===== config.mk =====
export PLATFORM = asap7
export DESIGN_NAME = control_sequencer_flat
export DESIGN_NICKNAME = d
export VERILOG_FILES = /design/src/rtl/control_sequencer_if.sv /design/src/rtl/control_sequencer.sv /design/src/flat_wrapper.sv
export SDC_FILE = /design/constraint.sdc
export NUM_CORES = 1
export LEC_CHECK = 0
export BUFFER_PORTS_ARGS = -buffer_cell BUFx3_ASAP7_75t_R
export CAP_MARGIN = 20
export CORE_MARGIN = 1
export CORE_UTILIZATION = 55
export CORNER = BC
export DETAILED_ROUTE_END_ITERATION = 7
export PLACE_DENSITY = 0.81
export SLEW_MARGIN = 20
export SYNTH_ARGS = -nofsm -noshare
export SYNTH_HDL_FRONTEND = slang
export SYNTH_SLANG_ARGS = --single-unit
export TNS_END_PERCENT = 50

===== constraint.sdc =====
# times in ps, capacitances in fF
create_clock -name clk -period 275 [get_ports clk]
set_clock_uncertainty 20 [all_clocks]
set_input_delay 55 -clock clk [delete_from_list [all_inputs] [get_ports clk]]
set_output_delay 55 -clock clk [all_outputs]
set_load 2 [all_outputs]

===== src/rtl/control_sequencer_if.sv =====
// rtl/control_sequencer_if.sv - decoder/datapath handshake bundle for the control sequencer
interface control_sequencer_if #(
  parameter int NUM_FUNC = 4,
  parameter int FUNC_W   = 3,
  parameter int CNT_W    = 16
);
  logic                en;
  logic [FUNC_W-1:0]   func;
  logic                halt;
  logic                resume;
  logic [NUM_FUNC-1:0] unit_done;
  logic                br_taken;
  logic [6:0]          state;
  logic [NUM_FUNC-1:0] unit_sel;
  logic                fault;
  logic [1:0]          fault_code;
  logic [CNT_W-1:0]    retired;

  modport master (
    output en, func, halt, resume, unit_done, br_taken,
    input  state, unit_sel, fault, fault_code, retired
  );

  modport slave (
    input  en, func, halt, resume, unit_done, br_taken,
    output state, unit_sel, fault, fault_code, retired
  );
endinterface


===== src/rtl/control_sequencer.sv =====
// rtl/control_sequencer.sv - fetch/decode/exec/incpc control sequencer with watchdog and halt
module control_sequencer #(
  parameter int NUM_FUNC = 4,
  parameter int FUNC_W   = 3,
  parameter int TMO_W    = 8,
  parameter int TIMEOUT  = 200,
  parameter int CNT_W    = 16
) (
  input logic                clk,
  input logic                rst,
  control_sequencer_if.slave bus
);
  localparam logic [6:0] S_INIT   = 7'b0000001;
  localparam logic [6:0] S_FETCH  = 7'b0000010;
  localparam logic [6:0] S_DECODE = 7'b0000100;
  localparam logic [6:0] S_EXEC   = 7'b0001000;
  localparam logic [6:0] S_INCPC  = 7'b0010000;
  localparam logic [6:0] S_HALT   = 7'b0100000;
  localparam logic [6:0] S_FAULT  = 7'b1000000;

  localparam logic [1:0] CODE_ILLEGAL = 2'b01;
  localparam logic [1:0] CODE_TIMEOUT = 2'b10;

  // Watchdog value seen in the last permitted EXEC cycle
  localparam logic [TMO_W-1:0] WD_LAST = TMO_W'(TIMEOUT - 1);

  logic [6:0]          state_q, state_d;
  logic [NUM_FUNC-1:0] sel_q, sel_d;
  logic [TMO_W-1:0]    wd_q;
  logic [1:0]          code_q, code_d;
  logic [CNT_W-1:0]    ret_q;
  logic                retire;
  logic                sel_done;
  logic                func_legal;
  logic [NUM_FUNC-1:0] func_onehot;

  // Only the done bit of the unit latched in DECODE counts
  assign sel_done    = |(bus.unit_done & sel_q);
  assign func_legal  = (bus.func != '0) && (bus.func <= FUNC_W'(NUM_FUNC));
  // Shift amount is meaningless for func=0, but the result is only used when func_legal
  assign func_onehot = NUM_FUNC'(1) << (bus.func - FUNC_W'(1));

  // Next-state decode; unit select survives only while staying in EXEC
  always_comb begin
    state_d = S_INIT;
    sel_d   = '0;
    code_d  = code_q;
    retire  = 1'b0;
    case (state_q)
      S_INIT:   state_d = bus.en ? S_FETCH : S_INIT;
      S_FETCH:  state_d = S_DECODE;
      S_DECODE: begin
        if (bus.halt) begin
          state_d = S_HALT;
        end else if (bus.func == '0) begin
          state_d = S_INCPC;
          retire  = 1'b1;
        end else if (func_legal) begin
          state_d = S_EXEC;
          sel_d   = func_onehot;
        end else begin
          state_d = S_FAULT;
          code_d  = CODE_ILLEGAL;
        end
      end
      S_EXEC: begin
        if (sel_done) begin
          retire  = 1'b1;
          state_d = bus.br_taken ? S_FETCH : S_INCPC;
        end else if (wd_q == WD_LAST) begin
          state_d = S_FAULT;
          code_d  = CODE_TIMEOUT;
        end else begin
          state_d = S_EXEC;
          sel_d   = sel_q;
        end
      end
      S_INCPC:  state_d = bus.en ? S_FETCH : S_INIT;
      S_HALT:   state_d = bus.resume ? S_INCPC : S_HALT;
      S_FAULT:  state_d = S_FAULT;
      default:  state_d = S_INIT;
    endcase
  end

  // State, unit select, fault code, watchdog and retired counter registers
  always_ff @(posedge clk) begin
    if (rst) begin
      state_q <= S_INIT;
      sel_q   <= '0;
      code_q  <= 2'b00;
      wd_q    <= '0;
      ret_q   <= '0;
    end else begin
      state_q <= state_d;
      sel_q   <= sel_d;
      code_q  <= code_d;
      // Held at zero outside EXEC so every EXEC entry starts counting from 0
      wd_q    <= (state_q == S_EXEC) ? wd_q + TMO_W'(1) : '0;
      if (retire) ret_q <= ret_q + CNT_W'(1);
    end
  end

  assign bus.state      = state_q;
  assign bus.unit_sel   = sel_q;
  assign bus.fault      = (state_q == S_FAULT);
  assign bus.fault_code = code_q;
  assign bus.retired    = ret_q;
endmodule


===== src/flat_wrapper.sv =====
// flat-port wrapper written by rule: the top's interface ports become plain ports
module control_sequencer_flat 
#(
  parameter int NUM_FUNC = 4,
  parameter int FUNC_W   = 3,
  parameter int TMO_W    = 8,
  parameter int TIMEOUT  = 200,
  parameter int CNT_W    = 16
)
  (clk, rst, bus_en, bus_func, bus_halt, bus_resume, bus_unit_done, bus_br_taken, bus_state, bus_unit_sel, bus_fault, bus_fault_code, bus_retired);
  control_sequencer_if #(.NUM_FUNC(NUM_FUNC), .FUNC_W(FUNC_W), .CNT_W(CNT_W)) bus_i ();
  input logic clk;
  input logic rst;
  input wire logic [$bits(bus_i.en)-1:0] bus_en;
  input wire logic [$bits(bus_i.func)-1:0] bus_func;
  input wire logic [$bits(bus_i.halt)-1:0] bus_halt;
  input wire logic [$bits(bus_i.resume)-1:0] bus_resume;
  input wire logic [$bits(bus_i.unit_done)-1:0] bus_unit_done;
  input wire logic [$bits(bus_i.br_taken)-1:0] bus_br_taken;
  output wire logic [$bits(bus_i.state)-1:0] bus_state;
  output wire logic [$bits(bus_i.unit_sel)-1:0] bus_unit_sel;
  output wire logic [$bits(bus_i.fault)-1:0] bus_fault;
  output wire logic [$bits(bus_i.fault_code)-1:0] bus_fault_code;
  output wire logic [$bits(bus_i.retired)-1:0] bus_retired;
  assign bus_i.en = bus_en;
  assign bus_i.func = bus_func;
  assign bus_i.halt = bus_halt;
  assign bus_i.resume = bus_resume;
  assign bus_i.unit_done = bus_unit_done;
  assign bus_i.br_taken = bus_br_taken;
  assign bus_state = bus_i.state;
  assign bus_unit_sel = bus_i.unit_sel;
  assign bus_fault = bus_i.fault;
  assign bus_fault_code = bus_i.fault_code;
  assign bus_retired = bus_i.retired;
  control_sequencer #(.NUM_FUNC(NUM_FUNC), .FUNC_W(FUNC_W), .TMO_W(TMO_W), .TIMEOUT(TIMEOUT), .CNT_W(CNT_W)) u_core (.clk(clk), .rst(rst), .bus(bus_i));
endmodule

==> results of run 1 <==
how the worst max path moves through the flow:
stage	end	slack, ps	cells after the start
detailed placement	u_core.bus.retired[9]$_SDFFE_PP0P_	23	7
finish	bus_fault	25	4
global placement	u_core.bus.retired[9]$_SDFFE_PP0P_	24	7
CTS	bus_fault	25	4
floorplan	u_core.bus.retired[15]$_SDFFE_PP0P_	36	6
global route	bus_fault	19	4
through the flow:
stage / utilization / hold WS (ps)
floorplan: - / 21.4
global placement: 0.669 / 23.6
detailed placement: 0.669 / 24.6
CTS: 0.690 / 4.84
global route: 0.690 / 4.33
finish: 0.690 / 6.47
cells by family (layout without fill, tap and decap cells):
| family | count (synthesis) | in the layout | synth area share |
|---|---|---|---|
| simple gates | 97 | 97 | 0.322 |
| buf+inv | 53 | 104 | 0.0913 |
| compound gates | 42 | 42 | 0.177 |
| flops | 37 | 37 | 0.386 |
| xor+xnor | 4 | 4 | 0.0230 |
cell usage in the layout (no fill, tap or decap), drive strengths merged, types with 8 or more instances in the layout:
cell type	netlist	final
AND2	8	8
INV	46	47
OR3	12	12
AND3	24	24
AO21	11	11
DFFHQN	37	37
BUF	7	57
NAND2	10	10
AND4	8	8
OR4	11	11
OA21	8	8
NOR2	10	10
cell usage after synthesis:
| cell type | instances | area share |
|---|---|---|
| AO21x1 | 10 | 0.031 |
| OA21x2 | 8 | 0.029 |
| INVx1 | 46 | 0.072 |
| NAND2x1 | 10 | 0.031 |
| OR5x1 | 4 | 0.017 |
| AO22x1 | 1 | 0.0047 |
| AND4x1 | 8 | 0.029 |
| AO21x2 | 1 | 0.0037 |
| AOI211x1 | 1 | 0.0063 |
| AOI21x1 | 3 | 0.013 |
| OA211x2 | 3 | 0.013 |
| AND2x2 | 8 | 0.025 |
| DFFHQNx1 | 37 | 0.39 |
| OR3x1 | 12 | 0.038 |
| NOR2x1 | 10 | 0.031 |
| XNOR2x2 | 1 | 0.0057 |
| AO31x2 | 1 | 0.0084 |
| AND3x1 | 24 | 0.075 |
| OR2x2 | 6 | 0.019 |
| AO221x1 | 1 | 0.0052 |
| XOR2x2 | 3 | 0.017 |
| BUFx2 | 5 | 0.013 |
| OAI21x1 | 6 | 0.025 |
| AND5x1 | 4 | 0.017 |
| BUFx3 | 2 | 0.0063 |
| AOI221x1 | 3 | 0.022 |
| AO32x1 | 4 | 0.017 |
| OR4x1 | 11 | 0.040 |
where the power goes:
part | leakage (nW) | internal [mW] | total, mW | switching, mW
logic | 15.8 | 0.0192 | 0.0393 | 0.0201
clock network | 0.810 | 0.0837 | 0.157 | 0.0729
registers | 6.08 | 0.205 | 0.207 | 0.00194
area by class of cell:
| class | count | area [um^2] | share of cell area |
|---|---|---|---|
| Multi-Input combinational cell | 143 | 14.6 | 0.426 |
| Clock inverter | 1 | 0.0729 | 0.00213 |
| Sequential cell | 37 | 10.8 | 0.315 |
| Tap cell | 52 | 1.52 | 0.0443 |
| Timing Repair Buffer | 50 | 4.36 | 0.127 |
| Clock buffer | 7 | 0.919 | 0.0268 |
| Inverter | 46 | 2.01 | 0.0587 |
worst reg2reg max path, delay by kind of cell, from the launching register on:
| kind | cells | stage delay, ps |
|---|---|---|
| compound gates | 1 | 9 |
| flops | 1 | 50 |
| simple gates | 5 | 163 |
routing by layer:
metal / track usage / up-vias / share of wire
M1: - / 907 / -
M2: 0.166 / 1136 / 0.40
M3: 0.152 / 103 / 0.49
M4: 0.0225 / 34 / 0.054
M5: 0.0315 / 0 / 0.052
M6: 0 / 0 / 0
M7: 0 / - / 0
sequential cells by signal, summed over array words and instances, names as in the netlist:
register,count
u_core.bus.fault_code,2
u_core.bus.retired,16
u_core.bus.state,7
u_core.bus.unit_sel,4
u_core.wd_q,8
what timing repair did:
action                    in CTS  in global routing
hold endpoints to repair       1                  0
setup buffers                  0                  0
hold buffers                   1                  0
==> run summary, run 1 <==
The cell with the largest stage delay on the worst path was DFFHQNx1. The total global routing track utilization came out at 0.0765. Net count of the mapped netlist: 246. The clock buffer count from CTS is 5, and the delay of the slowest critical-path stage is 43 ps. For the deepest clock path buffer count, the log shows 2. Source-to-sink clock delay at the later pin of the worst-skew pair: 39 ps. In the final design database the tool counted 296 nets.

The placed instances occupy a cell area of 33.2 um^2. The transition time at the pin with the least slew margin was 62.0 ps. The count of distinct cell types in the synthesized netlist came out at 28.

The run finished with clean final reports. The mean cell area of the mapped netlist is 0.120 um^2, and the detailed-placement wirelength estimate is 401 um. The synthesis-stage register bit count is 37. In this design, the largest share of critical-path delay is due to simple AND/OR/NAND/NOR gates.

The cell sitting at the root of the clock tree is a BUFx2. Counting the fill cells in the layout gives 292. At the worst endpoint, the required time is 200 ps.

In this run, the number of DRC markers left after iteration 0 of detailed routing was 27. The fraction of layout instances using a drive strength above 1 was 0.313; the number of H-tree branching levels was 2. The first global-routing pass estimated 846 um of wire. The tools report the sequential fraction of the synthesis area as 0.386. Prior to clock tree synthesis, the placed netlist has a worst setup slack of 22.9 ps. In this run the register-to-register setup slack is 26 ps. By startpoint and endpoint, the worst setup path is classified as reg2out. The area enclosed by the die boundary is 83.3 um^2. TritonCTS built the clock tree. Counting cells, the worst reg-to-reg path comes to 6. In this run the cell area of the synthesized design comes to 27.9 um^2. The tools report the number of hold violations in the final report as 0.

The logs give 0.551 for the final weighted congestion in routability-driven placement and 233 for the cell count after synthesis. The final design instance area without fill was 34.3 um^2; the arrival time of data at the critical path endpoint was 175 ps. The tools report the worst-case hold path end point as u_core.bus.retired[15]$_SDFFE_PP0P_. In the detailed route, the total length drawn on M4 is 28 um. The tools report the critical path startpoint as u_core.bus.state[3]$_SDFF_PP0_. The area growth from synthesis to layout was 22.7%. STA classifies the critical path endpoint as a primary output. In the routed layout, each cell is associated on average with a via count of 6.49.

The tools report the startpoint type of the worst setup path as a flip-flop. The number of global-route vias before repair was 2012. The post-route fraction of the period consumed by the critical path came out at 0.909. Summed over all cells, the static leakage comes to 22.7 nW. The pre-antenna-repair detailed-routing pass consisted of 3 iterations. In this run the horizontal extent of the chip is 9.13 um. In this run the tool buffered the top-level ports with 42 buffer cells. The total overflow left after global routing is 0. The initial standard-cell utilization of the core was 0.563.

The die height was 9.13 um. After layout, the worst setup slack is 25.0 ps. The endpoint identified for the worst register-to-register timing path is u_core.bus.retired[15]$_SDFFE_PP0P_.

The tree built by TritonCTS fans out to 37 sinks. Setup repair after global routing left no endpoint under its margin. For the final routed database, the setup TNS stands at 0 ps. The fmax is 4000 MHz. VDD sags by at most 3660 uV. The worst hold path stage count is 2, and the detailed-route DRC error count is 0. Clock-pin slew on the worst setup and hold paths: 28 ps.

The startpoint identified for the worst register-to-register timing path is u_core.bus.retired[4]$_SDFFE_PP0P_. In this design, the critical path's most frequently occurring cell is BUFx3. The count of maximum capacitance violations was 0; the clock period minus final worst setup slack was 250 ps.

The maximum net fanout on the critical path was 7. In this run the core area contains 26 standard-cell rows. 43 I/O pins were placed. Once the clock tree was built, the resizer swapped 0 gates to a different size. The number of warnings reported in the yosys synthesis log came out at 1. The logs give 16 for the pin count of the biggest net entering global routing and 207 um for the M2 wire length.

The final wirelength was 515 um. Average wire per standard cell: 1.53 um. The detail route stage leaves a number of antenna-violating nets equal to 0. The final route contains 2180 vias.

The number of buffers and inverters on the critical path is 2. The path type of the worst min-delay path was in2reg. The max-slew violation count was 0.

The logs give 327 for the cell count after placement and 0.806 for the normalized max-slew margin. The run gives 336 as the number of standard cells in the final layout excluding fillers. Power spread over the standard cell area amounts to 11700 mW/mm^2. The total area inside the core boundary comes to 49.7 um^2.

Routed length on M3: 251 um. Start point of the worst hold path: rst. Traced cell by cell, the critical path runs through BUFx3 > AND5x1 > AND3x1 > BUFx3. The design draws 0.402 mW. 0 antenna diodes ended up in the layout.

The final count of negative-setup-slack endpoints is 0.
(Power assumes the default switching activity.)
==> run 2, diff against run 1 <==
--- a/config.mk
+++ b/config.mk
@@ -7,7 +7,7 @@
 export LEC_CHECK = 0
 export BUFFER_PORTS_ARGS = -buffer_cell BUFx3_ASAP7_75t_R
 export CAP_MARGIN = 20
-export CORE_MARGIN = 1
+export CORE_MARGIN = 2
 export CORE_UTILIZATION = 55
 export CORNER = BC
 export DETAILED_ROUTE_END_ITERATION = 7
==> run summary, run 2 (synthesis gave the netlist of run 1 again) <==
Top library cells by usage in the layout, fill and taps aside: BUFx3, INVx1, DFFHQNx1 (unchanged). The setup slack at placement was 22.7 ps (was 22.9 ps); the clock-pin slew on the worst setup and hold paths was 28 ps (about the same). The core region area is 47.7 um^2 (was 49.7 um^2), and the net total in the final layout is 294 (was 296). The flow ran to the end, and the final reports show no timing, DRC or antenna violations.

The internal cell power is 0.279 mW (was 0.307 mW). The row count was 25 (was 26); the fmax was 4010 MHz (was 4000 MHz). The worst hold-check slack is 5.71 ps (was 6.47 ps). The run gives 0 ps (unchanged) as the final sum of negative setup slack.

Kind of capture point of the worst setup path: a flip-flop (was a primary output). The area enclosed by the die boundary is 124 um^2 (was 83.3 um^2), and the source-to-sink clock delay at the later pin of the worst-skew pair is 40 ps (was 39 ps). The post-route fraction of the period consumed by the critical path was 0.908 (was 0.909); the x dimension of the die was 11.1 um (was 9.13 um).

The leakage power came out at 22.2 nW (was 22.7 nW). The violation count after the first detailed-routing iteration is 69 (was 27), and the total global routing track utilization is 0.0573 (was 0.0765). The total of buffers placed on input and output ports is 42 (unchanged), and the fraction of layout instances using a drive strength above 1 is 0.309 (was 0.313). The deepest clock path buffer count is 2 (unchanged). The tools report the first-pass GRT wire length as 930 um (was 846 um). The first-pass detailed-route iteration total was 2 (was 3). Part of the total power dissipated in the clock network: 0.349 (was 0.389). The arrival time of data at the critical path endpoint came out at 260 ps (was 175 ps).

The power per unit of standard cell area is 11100 mW/mm^2 (was 11700 mW/mm^2). The tools report the critical path startpoint as u_core.bus.retired[4]$_SDFFE_PP0P_ (was u_core.bus.state[3]$_SDFF_PP0_). The path type of the worst min-delay path was in2reg (unchanged). The instance area at placement came out at 33.0 um^2 (was 33.2 um^2). The tools report the final weighted congestion in routability-driven placement as 0.584 (was 0.551).

The start point of the worst hold path is rst (unchanged). The count of buffers added by post-CTS timing repair for setup came out at 0 (unchanged). The worst reg2reg path startpoint was u_core.bus.retired[4]$_SDFFE_PP0P_ (unchanged). The die height was 11.1 um (was 9.13 um); the clock period minus final worst setup slack was 250 ps (about the same). Post-layout utilization of the core: 0.713 (was 0.690). The most common library cell in the layout ignoring fill and taps was BUFx3 (unchanged).

The maximum ir drop on the vdd rail is 2840 uV (was 3660 uV). Area growth from synthesis to layout: 21.8% (was 22.7%). The number of global-route vias before repair was 1970 (was 2012); the max-slew violation count was 0 (unchanged). The cell with the largest stage delay on the worst path was DFFHQNx1 (unchanged).

The final count of negative-setup-slack endpoints is 0 (unchanged), and the fraction of power spent switching nets is 0.263 (was 0.236). For the clock sink count, the log shows 37 (unchanged). The delay of the slowest critical-path stage is 50 ps (was 43 ps), and the pin count of the biggest net entering global routing is 23 (was 16). The routed via count came out at 2239 (was 2180). Cell chain of the critical path: OR3x1 > OR4x1 > OR4x1 > OR5x1 > OR3x1 > AOI21x1 (was BUFx3 > AND5x1 > AND3x1 > BUFx3). The logs give 452 um (was 401 um) for the detailed-placement wirelength estimate and 0 (unchanged) for the number of hold violations in the final report.

The data required time at the worst endpoint is 285 ps (was 200 ps), and the routed via count divided by cell count is 6.74 (was 6.49). The run gives 332 (was 336) as the number of standard cells in the final layout excluding fillers. The path type of the worst setup path is reg2reg (was reg2out). The number of nets with antenna violations after detailed routing came out at 0 (unchanged). The CTS root buffer is BUFx2 (unchanged). For the switching power, the log shows 0.0994 mW (was 0.0949 mW). The flip-flop count of the largest register after layout was 16 (unchanged); the initial standard-cell utilization of the core was 0.585 (was 0.563). The number of H-tree branching levels is 2 (unchanged).

Count of maximum capacitance violations: 0 (unchanged). The tools report the power share of the combinational group as 0.105 (was 0.098). The logs give 34.0 um^2 (was 34.3 um^2) for the final design instance area without fill and 5 (unchanged) for the clock buffer count from CTS.

The final worst slack is 25.3 ps (was 25.0 ps), and the normalized max-slew margin is 0.666 (was 0.806). The number of top-level pins is 43 (unchanged). The tools report the detailed-route DRC error count as 0 (unchanged). The tools report the overall power of the completed layout as 0.378 mW (was 0.402 mW). The maximum net fanout on the critical path came out at 5 (was 7). Transition time at the pin with the least slew margin: 107 ps (was 62.0 ps).

TritonCTS built the clock tree. The average wire per standard cell is 1.74 um (was 1.53 um). The startpoint type of the worst setup path is a flip-flop (unchanged). The leftover overflow at the end of global routing is 0 (unchanged), and the cell count after placement is 323 (was 327). Setup repair after global routing left no endpoint under its margin. The final wirelength was 578 um (was 515 um). The number of diodes added for antenna fixing was 0 (unchanged).

The run gives 0.546 (was 0.513) as the part of the power in registers.
-- run 2: cell types whose count changed in the layout (fill, tap and decap cells not counted), sizes merged --
cell	change
BUF	-3
CKINVDC	+1
-- run 2: timing repair --
action	4_1_cts	5_1_grt
hold buffers	1	0
hold endpoints to repair	1	0
gates resized for setup	0	0
-- run 2: final cells by class --
class / instances / area [um^2]
clock buffer: 6 / 0.598
clock inverter: 2 / 0.394
fill: 249 / 13.7
inverter: 46 / 2.01
multi-input combinational: 143 / 14.6
sequential: 37 / 10.8
tap: 50 / 1.46
timing repair buffer: 48 / 4.18
-- run 2: path summary, 6_finish.rpt --
path                                                         endpoint  slack (ps)  depth (start not counted)
worst max-delay path              u_core.bus.retired[15]$_SDFFE_PP0P_          25                          6
worst min register to register  u_core.bus.fault_code[1]$_SDFFE_PP0P_          25                          1
worst max register to register    u_core.bus.retired[15]$_SDFFE_PP0P_          25                          6
worst min-delay path              u_core.bus.retired[15]$_SDFFE_PP0P_           6                          2
-- run 2: power groups by stage --
stage          Clock (mW)  Sequential [mW]  Combinational (mW)
4_1_cts             0.133            0.207              0.0396
3_3_place_gp            0            0.215              0.0389
6_report            0.132            0.207              0.0397
5_1_grt             0.140            0.207              0.0414
3_5_place_dp            0            0.215              0.0391
2_1_floorplan           0            0.215              0.0251
-- run 2: per-layer routing --
metal / routed length (um) / vias up / track usage / part of all wire
M1: - / 903 / - / -
M2: 228 / 1176 / 0.123 / 0.39
M3: 267 / 130 / 0.109 / 0.46
M4: 58 / 30 / 0.0253 / 0.10
M5: 24 / 0 / 0.0217 / 0.042
M6: 0 / 0 / 0 / 0
M7: 0 / - / 0 / 0
-- run 2: worst max-delay path, delay by kind of cell, from the launching register on --
kind            cells  cell delay (ps)
compound gates      1                9
flops               1               50
simple gates        5              161
